`src/rtl/bus_arbiter_pkg.sv`:
```
// Shared types and constants for the cache-port arbiter.
package bus_arbiter_pkg;
   localparam int unsigned ADDR_W  = 32;
   localparam int unsigned DATA_W  = 32;
   localparam int unsigned WPEND_W = 3;

   typedef enum logic [1:0] {IDLE, ADDR, RESP} arb_state_t;
   typedef logic [1:0] grant_t;

   localparam grant_t GRANT_NONE  = 2'b00;
   localparam grant_t GRANT_INSTR = 2'b01;
   localparam grant_t GRANT_DATA  = 2'b10;
endpackage

```
`src/rtl/axi.sv`:
```
// Single-beat AXI-lite style channel bundle used by all arbiter ports.
interface axi;
   import bus_arbiter_pkg::*;

   logic [ADDR_W-1:0]   araddr;
   logic [2:0]          arprot;
   logic                arvalid;
   logic                arready;
   logic [DATA_W-1:0]   rdata;
   logic [1:0]          rresp;
   logic                rvalid;
   logic                rready;
   logic [ADDR_W-1:0]   awaddr;
   logic [2:0]          awprot;
   logic                awvalid;
   logic                awready;
   logic [DATA_W-1:0]   wdata;
   logic [DATA_W/8-1:0] wstrb;
   logic                wvalid;
   logic                wready;
   logic [1:0]          bresp;
   logic                bvalid;
   logic                bready;

   modport master (
      output araddr, arprot, arvalid, rready, awaddr, awprot, awvalid,
             wdata, wstrb, wvalid, bready,
      input  arready, rdata, rresp, rvalid, awready, wready, bresp, bvalid
   );

   modport slave (
      input  araddr, arprot, arvalid, rready, awaddr, awprot, awvalid,
             wdata, wstrb, wvalid, bready,
      output arready, rdata, rresp, rvalid, awready, wready, bresp, bvalid
   );
endinterface

```
`src/rtl/bus_arbiter_arb_pick.sv`:
```
// Two-request picker: fixed priority, or round-robin when BUS_ARBITER_RR_EN is defined.
module arb_pick
   import bus_arbiter_pkg::*;
`ifndef BUS_ARBITER_RR_EN
#(
   parameter bit PRIO_DATA = 1'b1
)
`endif
(
`ifdef BUS_ARBITER_RR_EN
   input  logic   clk,
   input  logic   rst,
   input  logic   advance,
`endif
   input  logic   req_instr,
   input  logic   req_data,
   output grant_t pick_c
);

`ifdef BUS_ARBITER_RR_EN
   // 1 = data was granted last; reset favours data on the first contention
   logic last_grant_q, last_grant_d;

   always_comb begin
      last_grant_d = last_grant_q;
      if (advance) last_grant_d = (pick_c == GRANT_DATA);
   end

   always_ff @(posedge clk) begin
      if (rst) last_grant_q <= 1'b0;
      else     last_grant_q <= last_grant_d;
   end
`endif

   always_comb begin
      pick_c = GRANT_NONE;
      if (req_instr && req_data) begin
`ifdef BUS_ARBITER_RR_EN
         pick_c = last_grant_q ? GRANT_INSTR : GRANT_DATA;
`else
         pick_c = PRIO_DATA ? GRANT_DATA : GRANT_INSTR;
`endif
      end else if (req_data) begin
         pick_c = GRANT_DATA;
      end else if (req_instr) begin
         pick_c = GRANT_INSTR;
      end
   end

endmodule

```
`src/rtl/bus_arbiter.sv`:
```
// Shares the cache AXI port between fetch (read-only) and memory stage (read/write).
// Optional round-robin read arbitration via BUS_ARBITER_RR_EN.
module bus_arbiter
   import bus_arbiter_pkg::*;
#(
   parameter int unsigned MAX_WR    = 2,
   parameter bit          PRIO_DATA = 1'b1
) (
   input  logic               aclk,
   input  logic               areset,
   axi.slave                  instr,
   axi.slave                  data,
   axi.master                 cache,
   output grant_t             grant,
   output logic [WPEND_W-1:0] wr_pending
);

   arb_state_t         state_q, state_d;
   grant_t             grant_q, grant_d;
   logic [WPEND_W-1:0] wr_pending_q, wr_pending_d;
   grant_t             pick_c;
   logic               start_c, wr_open_c, sel_data_c;
   logic               ar_hs_c, r_hs_c, aw_hs_c, b_hs_c;

   assign sel_data_c = grant_q[1];
   assign start_c    = (state_q == IDLE) && (wr_pending_q == '0) &&
                       (instr.arvalid || data.arvalid);
   // writes only flow while no read is in flight or starting this cycle
   assign wr_open_c  = !areset && (state_q == IDLE) && !start_c &&
                       (wr_pending_q < WPEND_W'(MAX_WR));

`ifdef BUS_ARBITER_RR_EN
   arb_pick u_pick (
      .clk       (aclk),
      .rst       (areset),
      .advance   (start_c),
      .req_instr (instr.arvalid),
      .req_data  (data.arvalid),
      .pick_c    (pick_c)
   );
`else
   arb_pick #(.PRIO_DATA(PRIO_DATA)) u_pick (
      .req_instr (instr.arvalid),
      .req_data  (data.arvalid),
      .pick_c    (pick_c)
   );
`endif

   // Read channel steering towards the granted master
   always_comb begin
      cache.arvalid = 1'b0;
      cache.araddr  = sel_data_c ? data.araddr : instr.araddr;
      cache.arprot  = sel_data_c ? data.arprot : instr.arprot;
      cache.rready  = 1'b0;
      instr.arready = 1'b0;
      data.arready  = 1'b0;
      instr.rvalid  = 1'b0;
      data.rvalid   = 1'b0;
      if (state_q == ADDR) begin
         cache.arvalid = sel_data_c ? data.arvalid : instr.arvalid;
         if (sel_data_c) data.arready  = cache.arready;
         else            instr.arready = cache.arready;
      end else if (state_q == RESP) begin
         cache.rready = sel_data_c ? data.rready : instr.rready;
         if (sel_data_c) data.rvalid  = cache.rvalid;
         else            instr.rvalid = cache.rvalid;
      end
   end

   assign instr.rdata = cache.rdata;
   assign instr.rresp = cache.rresp;
   assign data.rdata  = cache.rdata;
   assign data.rresp  = cache.rresp;

   assign cache.awvalid = data.awvalid & wr_open_c;
   assign data.awready  = cache.awready & wr_open_c;
   assign cache.awaddr  = data.awaddr;
   assign cache.awprot  = data.awprot;
   assign cache.wvalid  = data.wvalid & wr_open_c;
   assign data.wready   = cache.wready & wr_open_c;
   assign cache.wdata   = data.wdata;
   assign cache.wstrb   = data.wstrb;
   assign data.bvalid   = cache.bvalid;
   assign data.bresp    = cache.bresp;
   assign cache.bready  = data.bready;

   assign instr.awready = 1'b0;
   assign instr.wready  = 1'b0;
   assign instr.bvalid  = 1'b0;
   assign instr.bresp   = 2'b00;

   logic unused_instr_wr;
   assign unused_instr_wr = ^{instr.awvalid, instr.awaddr, instr.awprot, instr.wvalid,
                              instr.wdata, instr.wstrb, instr.bready};

   assign ar_hs_c = cache.arvalid & cache.arready;
   assign r_hs_c  = cache.rvalid & cache.rready;
   assign aw_hs_c = cache.awvalid & cache.awready;
   assign b_hs_c  = cache.bvalid & cache.bready;

   always_comb begin
      state_d      = state_q;
      grant_d      = grant_q;
      wr_pending_d = wr_pending_q;
      case (state_q)
         IDLE: if (start_c) begin
            state_d = ADDR;
            grant_d = pick_c;
         end
         ADDR: if (ar_hs_c) state_d = RESP;
         RESP: if (r_hs_c) begin
            state_d = IDLE;
            grant_d = GRANT_NONE;
         end
         default: begin
            state_d = IDLE;
            grant_d = GRANT_NONE;
         end
      endcase
      if (aw_hs_c && !b_hs_c && (wr_pending_q < WPEND_W'(MAX_WR)))
         wr_pending_d = wr_pending_q + WPEND_W'(1);
      else if (b_hs_c && !aw_hs_c && (wr_pending_q != '0))
         wr_pending_d = wr_pending_q - WPEND_W'(1);
   end

   always_ff @(posedge aclk) begin
      if (areset) begin
         state_q      <= IDLE;
         grant_q      <= GRANT_NONE;
         wr_pending_q <= '0;
      end else begin
         state_q      <= state_d;
         grant_q      <= grant_d;
         wr_pending_q <= wr_pending_d;
      end
   end

   assign grant      = grant_q;
   assign wr_pending = wr_pending_q;

   // The granted master must hold arvalid until the address is taken
   a_arvalid_hold: assert property (@(posedge aclk) disable iff (areset)
      (state_q == ADDR) |-> cache.arvalid);

endmodule

```
`src/flat_wrapper.sv`:
```
// flat-port wrapper written by rule: the top's interface ports become plain ports
module bus_arbiter_flat import bus_arbiter_pkg::*;
#(
   parameter int unsigned MAX_WR    = 2,
   parameter bit          PRIO_DATA = 1'b1
)
  (aclk, areset, grant, wr_pending, instr_araddr, instr_arprot, instr_arvalid, instr_rready, instr_awaddr, instr_awprot, instr_awvalid, instr_wdata, instr_wstrb, instr_wvalid, instr_bready, instr_arready, instr_rdata, instr_rresp, instr_rvalid, instr_awready, instr_wready, instr_bresp, instr_bvalid, data_araddr, data_arprot, data_arvalid, data_rready, data_awaddr, data_awprot, data_awvalid, data_wdata, data_wstrb, data_wvalid, data_bready, data_arready, data_rdata, data_rresp, data_rvalid, data_awready, data_wready, data_bresp, data_bvalid, cache_araddr, cache_arprot, cache_arvalid, cache_rready, cache_awaddr, cache_awprot, cache_awvalid, cache_wdata, cache_wstrb, cache_wvalid, cache_bready, cache_arready, cache_rdata, cache_rresp, cache_rvalid, cache_awready, cache_wready, cache_bresp, cache_bvalid);
  axi instr_i ();
  axi data_i ();
  axi cache_i ();
  input  logic aclk;
  input  logic areset;
  output grant_t grant;
  output logic [WPEND_W-1:0] wr_pending;
  input wire logic [$bits(instr_i.araddr)-1:0] instr_araddr;
  input wire logic [$bits(instr_i.arprot)-1:0] instr_arprot;
  input wire logic [$bits(instr_i.arvalid)-1:0] instr_arvalid;
  input wire logic [$bits(instr_i.rready)-1:0] instr_rready;
  input wire logic [$bits(instr_i.awaddr)-1:0] instr_awaddr;
  input wire logic [$bits(instr_i.awprot)-1:0] instr_awprot;
  input wire logic [$bits(instr_i.awvalid)-1:0] instr_awvalid;
  input wire logic [$bits(instr_i.wdata)-1:0] instr_wdata;
  input wire logic [$bits(instr_i.wstrb)-1:0] instr_wstrb;
  input wire logic [$bits(instr_i.wvalid)-1:0] instr_wvalid;
  input wire logic [$bits(instr_i.bready)-1:0] instr_bready;
  output wire logic [$bits(instr_i.arready)-1:0] instr_arready;
  output wire logic [$bits(instr_i.rdata)-1:0] instr_rdata;
  output wire logic [$bits(instr_i.rresp)-1:0] instr_rresp;
  output wire logic [$bits(instr_i.rvalid)-1:0] instr_rvalid;
  output wire logic [$bits(instr_i.awready)-1:0] instr_awready;
  output wire logic [$bits(instr_i.wready)-1:0] instr_wready;
  output wire logic [$bits(instr_i.bresp)-1:0] instr_bresp;
  output wire logic [$bits(instr_i.bvalid)-1:0] instr_bvalid;
  input wire logic [$bits(data_i.araddr)-1:0] data_araddr;
  input wire logic [$bits(data_i.arprot)-1:0] data_arprot;
  input wire logic [$bits(data_i.arvalid)-1:0] data_arvalid;
  input wire logic [$bits(data_i.rready)-1:0] data_rready;
  input wire logic [$bits(data_i.awaddr)-1:0] data_awaddr;
  input wire logic [$bits(data_i.awprot)-1:0] data_awprot;
  input wire logic [$bits(data_i.awvalid)-1:0] data_awvalid;
  input wire logic [$bits(data_i.wdata)-1:0] data_wdata;
  input wire logic [$bits(data_i.wstrb)-1:0] data_wstrb;
  input wire logic [$bits(data_i.wvalid)-1:0] data_wvalid;
  input wire logic [$bits(data_i.bready)-1:0] data_bready;
  output wire logic [$bits(data_i.arready)-1:0] data_arready;
  output wire logic [$bits(data_i.rdata)-1:0] data_rdata;
  output wire logic [$bits(data_i.rresp)-1:0] data_rresp;
  output wire logic [$bits(data_i.rvalid)-1:0] data_rvalid;
  output wire logic [$bits(data_i.awready)-1:0] data_awready;
  output wire logic [$bits(data_i.wready)-1:0] data_wready;
  output wire logic [$bits(data_i.bresp)-1:0] data_bresp;
  output wire logic [$bits(data_i.bvalid)-1:0] data_bvalid;
  output wire logic [$bits(cache_i.araddr)-1:0] cache_araddr;
  output wire logic [$bits(cache_i.arprot)-1:0] cache_arprot;
  output wire logic [$bits(cache_i.arvalid)-1:0] cache_arvalid;
  output wire logic [$bits(cache_i.rready)-1:0] cache_rready;
  output wire logic [$bits(cache_i.awaddr)-1:0] cache_awaddr;
  output wire logic [$bits(cache_i.awprot)-1:0] cache_awprot;
  output wire logic [$bits(cache_i.awvalid)-1:0] cache_awvalid;
  output wire logic [$bits(cache_i.wdata)-1:0] cache_wdata;
  output wire logic [$bits(cache_i.wstrb)-1:0] cache_wstrb;
  output wire logic [$bits(cache_i.wvalid)-1:0] cache_wvalid;
  output wire logic [$bits(cache_i.bready)-1:0] cache_bready;
  input wire logic [$bits(cache_i.arready)-1:0] cache_arready;
  input wire logic [$bits(cache_i.rdata)-1:0] cache_rdata;
  input wire logic [$bits(cache_i.rresp)-1:0] cache_rresp;
  input wire logic [$bits(cache_i.rvalid)-1:0] cache_rvalid;
  input wire logic [$bits(cache_i.awready)-1:0] cache_awready;
  input wire logic [$bits(cache_i.wready)-1:0] cache_wready;
  input wire logic [$bits(cache_i.bresp)-1:0] cache_bresp;
  input wire logic [$bits(cache_i.bvalid)-1:0] cache_bvalid;
  assign instr_i.araddr = instr_araddr;
  assign instr_i.arprot = instr_arprot;
  assign instr_i.arvalid = instr_arvalid;
  assign instr_i.rready = instr_rready;
  assign instr_i.awaddr = instr_awaddr;
  assign instr_i.awprot = instr_awprot;
  assign instr_i.awvalid = instr_awvalid;
  assign instr_i.wdata = instr_wdata;
  assign instr_i.wstrb = instr_wstrb;
  assign instr_i.wvalid = instr_wvalid;
  assign instr_i.bready = instr_bready;
  assign instr_arready = instr_i.arready;
  assign instr_rdata = instr_i.rdata;
  assign instr_rresp = instr_i.rresp;
  assign instr_rvalid = instr_i.rvalid;
  assign instr_awready = instr_i.awready;
  assign instr_wready = instr_i.wready;
  assign instr_bresp = instr_i.bresp;
  assign instr_bvalid = instr_i.bvalid;
  assign data_i.araddr = data_araddr;
  assign data_i.arprot = data_arprot;
  assign data_i.arvalid = data_arvalid;
  assign data_i.rready = data_rready;
  assign data_i.awaddr = data_awaddr;
  assign data_i.awprot = data_awprot;
  assign data_i.awvalid = data_awvalid;
  assign data_i.wdata = data_wdata;
  assign data_i.wstrb = data_wstrb;
  assign data_i.wvalid = data_wvalid;
  assign data_i.bready = data_bready;
  assign data_arready = data_i.arready;
  assign data_rdata = data_i.rdata;
  assign data_rresp = data_i.rresp;
  assign data_rvalid = data_i.rvalid;
  assign data_awready = data_i.awready;
  assign data_wready = data_i.wready;
  assign data_bresp = data_i.bresp;
  assign data_bvalid = data_i.bvalid;
  assign cache_araddr = cache_i.araddr;
  assign cache_arprot = cache_i.arprot;
  assign cache_arvalid = cache_i.arvalid;
  assign cache_rready = cache_i.rready;
  assign cache_awaddr = cache_i.awaddr;
  assign cache_awprot = cache_i.awprot;
  assign cache_awvalid = cache_i.awvalid;
  assign cache_wdata = cache_i.wdata;
  assign cache_wstrb = cache_i.wstrb;
  assign cache_wvalid = cache_i.wvalid;
  assign cache_bready = cache_i.bready;
  assign cache_i.arready = cache_arready;
  assign cache_i.rdata = cache_rdata;
  assign cache_i.rresp = cache_rresp;
  assign cache_i.rvalid = cache_rvalid;
  assign cache_i.awready = cache_awready;
  assign cache_i.wready = cache_wready;
  assign cache_i.bresp = cache_bresp;
  assign cache_i.bvalid = cache_bvalid;
  bus_arbiter #(.MAX_WR(MAX_WR), .PRIO_DATA(PRIO_DATA)) u_core (.aclk(aclk), .areset(areset), .instr(instr_i), .data(data_i), .cache(cache_i), .grant(grant), .wr_pending(wr_pending));
endmodule
```
`config.mk`:
```
export PLATFORM = asap7
export DESIGN_NAME = bus_arbiter_flat
export DESIGN_NICKNAME = d
export VERILOG_FILES = /design/src/rtl/bus_arbiter_pkg.sv /design/src/rtl/axi.sv /design/src/rtl/bus_arbiter_arb_pick.sv /design/src/rtl/bus_arbiter.sv /design/src/flat_wrapper.sv
export SDC_FILE = /design/constraint.sdc
export NUM_CORES = 1
export LEC_CHECK = 0
export ABC_AREA = 1
export BUFFER_PORTS_ARGS = -buffer_cell BUFx2_ASAP7_75t_R
export CELL_PAD_IN_SITES_DETAIL_PLACEMENT = 0
export CELL_PAD_IN_SITES_GLOBAL_PLACEMENT = 2
export CORE_MARGIN = 3
export CORE_UTILIZATION = 10
export CORNER = TC
export DETAILED_ROUTE_END_ITERATION = 12
export GPL_ROUTABILITY_DRIVEN = 1
export PLACE_DENSITY = 0.95
export SETUP_SLACK_MARGIN = 10.0
export SYNTH_ARGS = -nofsm -noshare
export SYNTH_HDL_FRONTEND = slang
export SYNTH_HIERARCHICAL = 1
export SYNTH_MINIMUM_KEEP_SIZE = 0
export SYNTH_SLANG_ARGS = --single-unit
```
`constraint.sdc`:
```
# times in ps, capacitances in fF
create_clock -name aclk -period 445 [get_ports aclk]
set_input_delay 111.25 -clock aclk [delete_from_list [all_inputs] [get_ports aclk]]
set_output_delay 111.25 -clock aclk [all_outputs]
set_load 2 [all_outputs]
```
* Word-level counts from Yosys, hierarchy flattened
Index checks and enable logic that the tools add are counted.
** Cells by class
- Add/subtract/negate cells :: 2
- Magnitude comparators :: 1
- Equal/unequal tests :: 5
- Mux-type cells :: 28
- Bitwise gates (word level) :: 9
- Reductions and logical operators :: 21
** Operator list (number)
- 2-to-1 mux 32 bit :: 1
- 2-to-1 mux 1 bit :: 16
- 2-to-1 mux 2 bit :: 6
- one-hot mux 2 bit (3 select lines) :: 2
- logical AND 1 bit :: 10
- 2-to-1 mux 3 bit :: 3
- bitwise AND 1 bit :: 8
- != test 2 x 1 -> 1 bit (second input constant) :: 3
- AND reduction 3 bit :: 2
- zero test 1 bit :: 4
- adder 3 x 1 -> 3 bit (second input constant) :: 1
- zero test 3 bit :: 1
- < comparator 3 x 2 -> 1 bit (second input constant) :: 1
- nonzero test 3 bit :: 1
- subtractor 3 x 1 -> 3 bit (second input constant) :: 1
- == test 2 x 1 -> 1 bit (second input constant) :: 1
- == test 2 bit (second input constant) :: 1
- zero test 2 bit :: 1
- nonzero test 2 bit :: 1
- logical OR 1 bit :: 1
- NOT 1 bit :: 1
** Word-level totals
- Flip-flop bits (word level) :: 7
- Bits of input ports :: 265
- Logic and storage cells :: 69

* Logic depth before layout (Yosys ltp)
Gate-level depths: netlist (run 1).
- Depth in word-level cells :: 13
- Depth in mapped cells :: 8
- Gate-level depth less buffers :: 8

* By module
The synthesis (run 1) kept the hierarchy.
** By module, submodules not included
- bus_arbiter :: instances 1, cells an instance 306, area each 26.740 sq um, sequential area each 2.041 sq um
- arb_pick :: instances 1, cells an instance 3, area each 0.277 sq um, sequential area each 0.000 sq um

* Worst setup path after synthesis (run 1)
No wires, ideal clock.
- Path type :: input to output
- Start :: input port instr_arvalid
- End :: output port cache_wvalid
- Arrival :: 191.1 ps
- Data required time :: 333.8 ps
- Slack :: 142.6 ps
- Cell stages on the path :: 4
- Path buffers :: 0
- Cell sequence :: NOR2x1 INVx1 AOI21x1 AND3x1
** Between the ends
- Cells in the longest elaborated chain, start to end :: 6
** Ends and longest elaborated chain
- start, declared :: line flat_wrapper.sv:17 : input wire logic [$bits(instr_i.arvalid)-1:0] instr_arvalid;
- logical OR 1 bit :: line bus_arbiter.sv:27 : (instr.arvalid || data.arvalid);
- logical AND 1 bit :: line bus_arbiter.sv:26 : assign start_c = (state_q == IDLE) && (wr_pending_q == '0) &&
- zero test 1 bit :: line bus_arbiter.sv:29 : assign wr_open_c = !areset && (state_q == IDLE) && !start_c &&
- logical AND 1 bit (2 in series) :: line bus_arbiter.sv:29
- bitwise AND 1 bit :: line bus_arbiter.sv:79 : assign cache.wvalid = data.wvalid & wr_open_c;
- end, declared :: line flat_wrapper.sv:62 : output wire logic [$bits(cache_i.wvalid)-1:0] cache_wvalid;
Every way passes these cells.

* Worst setup path in the final report (run 1)
- Start :: register u_core.grant_q[1], in the netlist u_core/grant[1]
- End :: output port cache_rready
** Between the ends
- Cells in the longest elaborated chain, start to end :: 3
** Ends and longest elaborated chain
- start, declared :: line bus_arbiter.sv:19 : grant_t grant_q, grant_d;
- start signal, assigned :: line bus_arbiter.sv:133 : grant_q <= grant_d;
- 2-to-1 mux 1 bit :: line bus_arbiter.sv:64 : cache.rready = sel_data_c ? data.rready : instr.rready;
- 2-to-1 mux 1 bit :: line bus_arbiter.sv:63 : end else if (state_q == RESP) begin
- 2-to-1 mux 1 bit :: line bus_arbiter.sv:59 : if (state_q == ADDR) begin
- end, declared :: line flat_wrapper.sv:56 : output wire logic [$bits(cache_i.rready)-1:0] cache_rready;
Every way passes these cells.

==> results of run 1 <==
[layout make-up]
| cell class | count | area (um^2) | area share |
|---|---|---|---|
| clock buffers | 4 | 0.379 | 0.0129 |
| inverters | 18 | 0.919 | 0.0313 |
| multi-input cells | 124 | 12.4 | 0.421 |
| flip-flops and latches | 7 | 2.04 | 0.0695 |
| well taps | 118 | 3.44 | 0.117 |
| tie cells | 5 | 0.219 | 0.00744 |
| repair buffers | 137 | 10.0 | 0.341 |
[per-stage QoR]
stage                     area, um^2  std cells  total power, mW  hold WS, ps  setup slack [ps]
after floorplan                 27.2        313            0.123         73.6               143
after global placement          29.0        409            0.128         77.3              84.1
after detailed placement        29.0        409            0.128         77.6              83.7
after CTS                       29.4        413            0.149         78.1              53.3
after global routing            29.4        413            0.154         82.0              45.6
final                           29.4        413            0.146         78.2              65.1
[sequential cells by signal (all words and copies together), names as in the netlist]
register,flops
u_core/grant,2
u_core/state_q,2
u_core/wr_pending,3
[per-layer routing]
metal / vias to the layer above / GRT usage / routed length, um / share of wire
M7: - / 0 / 0 / 0
M6: 0 / 0.0137 / 57 / 0.047
M5: 92 / 0.0284 / 252 / 0.21
M4: 232 / 0.0329 / 289 / 0.24
M3: 182 / 0.0290 / 287 / 0.24
M2: 885 / 0.0391 / 329 / 0.27
M1: 781 / - / - / -
[synth_stat cells]
cell type	n	area share
BUFx3	1	0.0032
BUFx5	1	0.0043
OA211x2	2	0.0086
DFFHQNx1	7	0.076
AND3x1	9	0.029
NAND2x1	4	0.013
OA21x2	1	0.0038
AO21x1	39	0.13
OR2x2	1	0.0032
NOR2x1	5	0.016
AND2x4	4	0.022
INVx4	1	0.0032
AND2x2	39	0.13
BUFx2	157	0.42
NAND3x2	1	0.011
NAND3x1	3	0.018
INVx2	6	0.013
AOI21x1	4	0.017
NOR3x2	1	0.011
INVx1	11	0.018
OAI21x1	6	0.026
TIELOx1	1	0.0016
NAND2x2	1	0.0054
NOR2x2	4	0.022
[worst min path at each step]
stage               slack, ps                  from  cells after the start                    to
floorplan                  74  u_core/wr_pending[0]                      2  u_core/wr_pending[0]
global placement           77  u_core/wr_pending[0]                      2  u_core/wr_pending[0]
detailed placement         78  u_core/wr_pending[0]                      2  u_core/wr_pending[0]
CTS                        78  u_core/wr_pending[0]                      2  u_core/wr_pending[0]
global route               82  u_core/wr_pending[0]                      2  u_core/wr_pending[0]
finish                     78  u_core/wr_pending[0]                      2  u_core/wr_pending[0]
[power groups by stage]
stage | Combinational [mW] | Clock (mW) | Sequential [mW]
floorplan | 0.0985 | 0 | 0.0244
detailed placement | 0.103 | 0 | 0.0248
finish | 0.100 | 0.0212 | 0.0242
global route | 0.108 | 0.0222 | 0.0244
global placement | 0.103 | 0 | 0.0248
CTS | 0.103 | 0.0215 | 0.0243
[cells by family (layout without fill, tap and decap cells)]
| family | Yosys count | after routing | synth area share |
|---|---|---|---|
| compound gates | 52 | 52 | 0.182 |
| buf+inv | 177 | 159 | 0.465 |
| flops | 7 | 7 | 0.0756 |
| other cells | 1 | 5 | 0.00162 |
| simple gates | 72 | 72 | 0.276 |
[worst max-delay path: stages, from the launching register on]
cell and delay (ps):
DFFHQNx1 73, BUFx3 55, NAND2x1 22, OA211x2 42
BUFx2 23
==> results.cfg, run 1 <==
[power_and_ir_drop]
leakage_nw = 24.1
p_sw_mw = 0.0576
pwr-share-clk = 0.145
internal_power_mw = 0.0882
comb_power_share = 0.689
seqPwrFrac = 0.166
sw_frac_of_total = 0.395
ir_drop_mv = 1.11
power.density_mw_per_mm2 = 4960

[clocking]
cts_resized = 0
cts-root-buf = BUFx4
clk_pin_slew_ps = 13
cts.path.max_buffers = 2
cts_sinks = 7
cts_htree_levels = 1
clk_latency_ps = 46
cts_buffers = 3
cts_setup_buffers = 0
hold_buffers = 0
cts_tree = built

[timing]
rsz0062_at_grt = no
skew_ps = 1.25
period_needed_ps = 380
tightest_slew_ps = 110
slew_headroom = 0.657
tns_ps = 0
maxSlewViolCount = 0
fmax_ghz = 2.63
min_period_over_period = 0.854
setup_viol = 0
hold_viol_final = 0

[yosys]
ys_types = 24
ys_ff_latch = 7
ys_seq_area_frac = 0.0756
syn_inst = 309
synthesis.area_um2 = 27.0
syn_area_per_cell_um2 = 0.0874
ys_warn_count = 34

[critical_path]
r2r_slack_ps = 156
regToRegStartpoint = u_core/grant[1]
rr_worst_depth = 8
path_max_fanout = 36
r2r_end = u_core/grant[1]
cp-end-kind = output port
critPathRequiredTime_ps = 334
startpoint = u_core/grant[1]
arrival_ps = 269
critPathLaunchType = register
worst-setup-path-type = register to output port
cp-endpoint = cache_rready

[grt]
grt_pass1_vias = 2082
grt_overflow = 0
track_usage = 0.0264
grt_max_degree = 41
grt_pass1_wl_mm = 1.57

[layout]
utilization = 0.113
layout_common_cells = 136 x BUFx2, 39 x AND2x2, 39 x AO21x1
final.fill_count = 1042
layout-drive-gt1-share = 0.685
syn_to_final_growth_pct = 8.74
mostFrequentLayoutCell = BUFx2
antenna_cells = 0
finalNetCount = 561

[routing]
drt-vias-per-instance = 5.26
routed_wl_mm = 1.22
drt_first_iter_violations = 35
vias = 2172
wl_per_cell_um = 2.94
dr.pass1.iters = 2
ant_nets = 0
drc = 0

[floorplan]
die_area_um2 = 503
die_w_um = 22.4
die_h_um = 22.4
core_um2 = 261
start_util = 0.104
top_level_ports = 463
num_rows = 59

[worst_hold_path]
holdCritPathClass = register to register

[run]
maxCapViolations = 0

[placed_design]
hpwl_mm = 1.09
gp_congestion = 0.478
numPortBuffers = 135

[status]
status = complete, no violations
Note: power is estimated with default switching activity, not from simulation.
==> run 2: changes to the inputs <==
--- a/config.mk
+++ b/config.mk
@@ -14,7 +14,7 @@
 export CORNER = TC
 export DETAILED_ROUTE_END_ITERATION = 12
 export GPL_ROUTABILITY_DRIVEN = 1
-export PLACE_DENSITY = 0.95
+export PLACE_DENSITY = 0.85
 export SETUP_SLACK_MARGIN = 10.0
 export SYNTH_ARGS = -nofsm -noshare
 export SYNTH_HDL_FRONTEND = slang
==> run 2 against run 1 <==
  * Combinational power about the same
  * Maximum frequency grew 2.8%
  * Non-clock buffer count stayed put
  * Sequential share of layout area unchanged
  * Critical path depth did not move
  * Largest power group unchanged
  * Worst setup slack gained 10 ps
==> results.cfg, run 2 (same netlist as run 1, synthesis figures left out) <==
[status]
status = complete, no violations

[routing]
dr.pass1.iters = 4
vias = 2136
wl_m4_um = 260
wl_per_cell_um = 2.78
wl_m3_um = 305
drt-vias-per-instance = 5.17
routed_wl_mm = 1.15
ant_nets = 0
drc = 0
drt_first_iter_violations = 16
wirelength_m2_um = 325

[clocking]
clk_latency_ps = 45
cts_buffers = 3
cts.path.max_buffers = 2
hold_buffers = 0
cts_sinks = 7
cts_htree_levels = 1
cts-root-buf = BUFx4
cts_tree = built
cts_setup_buffers = 0
cts_resized = 0
clk_pin_slew_ps = 12

[critical_path]
cp_top_family = buffers and inverters
cp-end-kind = output port
worst-setup-path-type = register to output port
path_buf_inv = 3
arrival_ps = 258
critPathSlowestCell = BUFx3
path_cells = INVx1 -> BUFx3 -> AO21x1 -> BUFx2
critPathRequiredTime_ps = 334
critPathMaxStageDelay_ps = 53
path_max_fanout = 33
critPathLaunchType = register
r2r_slack_ps = 160

[timing]
maxSlewViolCount = 0
tightest_slew_ps = 129
tns_ps = 0
setup_viol = 0
slew_headroom = 0.598
hold_viol_final = 0
skew_ps = 1.23
period_needed_ps = 370
rsz0062_at_grt = no
fmax_ghz = 2.71
min_period_over_period = 0.830

[floorplan]
die_w_um = 22.4
die_h_um = 22.4
die_area_um2 = 503
top_level_ports = 463
core_um2 = 261
start_util = 0.104
num_rows = 59

[grt]
track_usage = 0.0251
grt_max_degree = 42
grt_pass1_vias = 2089
grt_pass1_wl_mm = 1.51
grt_overflow = 0

[placed_design]
place_area_um2 = 29.0
hpwl_mm = 1.04
gp_congestion = 0.490
numPortBuffers = 135

[run]
maxCapViolations = 0

[layout]
largest_reg_flops = 3
syn_to_final_growth_pct = 8.74
layout_common_cells = 136 x BUFx2, 39 x AND2x2, 39 x AO21x1
antenna_cells = 0
mostFrequentLayoutCell = BUFx2
finalNetCount = 561
design_area_um2 = 29.4
layout-drive-gt1-share = 0.685

[power_and_ir_drop]
pwr-share-clk = 0.141
internal_power_mw = 0.0883
ir_drop_mv = 0.953
seqPwrFrac = 0.162
p_sw_mw = 0.0575
leakage_nw = 24.1
sw_frac_of_total = 0.394
power.density_mw_per_mm2 = 4960
comb_power_share = 0.697

[worst_hold_path]
holdCritPathClass = register to register
## run 2: cell counts in the layout (fill, tap and decap cells not counted)
Identical to the previous run, type by type.
## run 2: power groups by stage
stage                     combinational [mW]  sequential (mW)  clock [mW]
after global placement                 0.104           0.0241           0
after detailed placement               0.104           0.0241           0
final                                  0.102           0.0236      0.0206
after floorplan                       0.0985           0.0244           0
after CTS                              0.105           0.0236      0.0209
after global routing                   0.109           0.0237      0.0218
## run 2: worst register-to-register path, stage delays in order (launching register included)
cell and delay, ps:
DFFHQNx1 52, BUFx3 38, NAND2x1 66, OAI21x1 21, OAI21x1 25, NAND2x1 12, AO21x1 26, AO21x1 23
AND2x2 19
## run 2: path summary, 6_finish.rpt
| check | from | endpoint | cells past startpoint |
|---|---|---|---|
| worst max-delay path | u_core/grant[1] | cache_araddr[8] | 4 |
| worst min-delay path | u_core/wr_pending[0] | u_core/wr_pending[0] | 2 |
| worst max register to register | u_core/grant[1] | u_core/grant[1] | 8 |
| worst min register to register | u_core/wr_pending[0] | u_core/wr_pending[0] | 2 |
## run 2: per-stage QoR
| stage | hold slack (ps) | setup slack, ps | total power, mW | util | std cells |
|---|---|---|---|---|---|
| 4_1_cts | 78.3 | 72.1 | 0.149 | 0.113 | 413 |
| 5_1_grt | 79.6 | 60.2 | 0.154 | 0.113 | 413 |
| 3_5_place_dp | 78.1 | 85.5 | 0.128 | 0.111 | 409 |
| 6_report | 77.5 | 75.5 | 0.146 | 0.113 | 413 |
| 2_1_floorplan | 73.6 | 143 | 0.123 | - | 313 |
| 3_3_place_gp | 77.3 | 85.3 | 0.128 | 0.111 | 409 |
## run 2: area by class of cell
class / count / area (um^2)
Fill cell: 1067 / 231
Multi-Input combinational cell: 124 / 12.4
Clock buffer: 4 / 0.379
Tie cell: 5 / 0.219
Tap cell: 118 / 3.44
Sequential cell: 7 / 2.04
Timing Repair Buffer: 137 / 10.0
Inverter: 18 / 0.919
## run 2: layer usage
layer / global-route usage / vias to the layer above / part of all wire
M3: 0.0317 / 165 / 0.27
M6: 0.0137 / 0 / 0.054
M1: - / 781 / -
M4: 0.0306 / 221 / 0.23
M5: 0.0199 / 91 / 0.17
M7: 0 / - / 0
M2: 0.0388 / 878 / 0.28
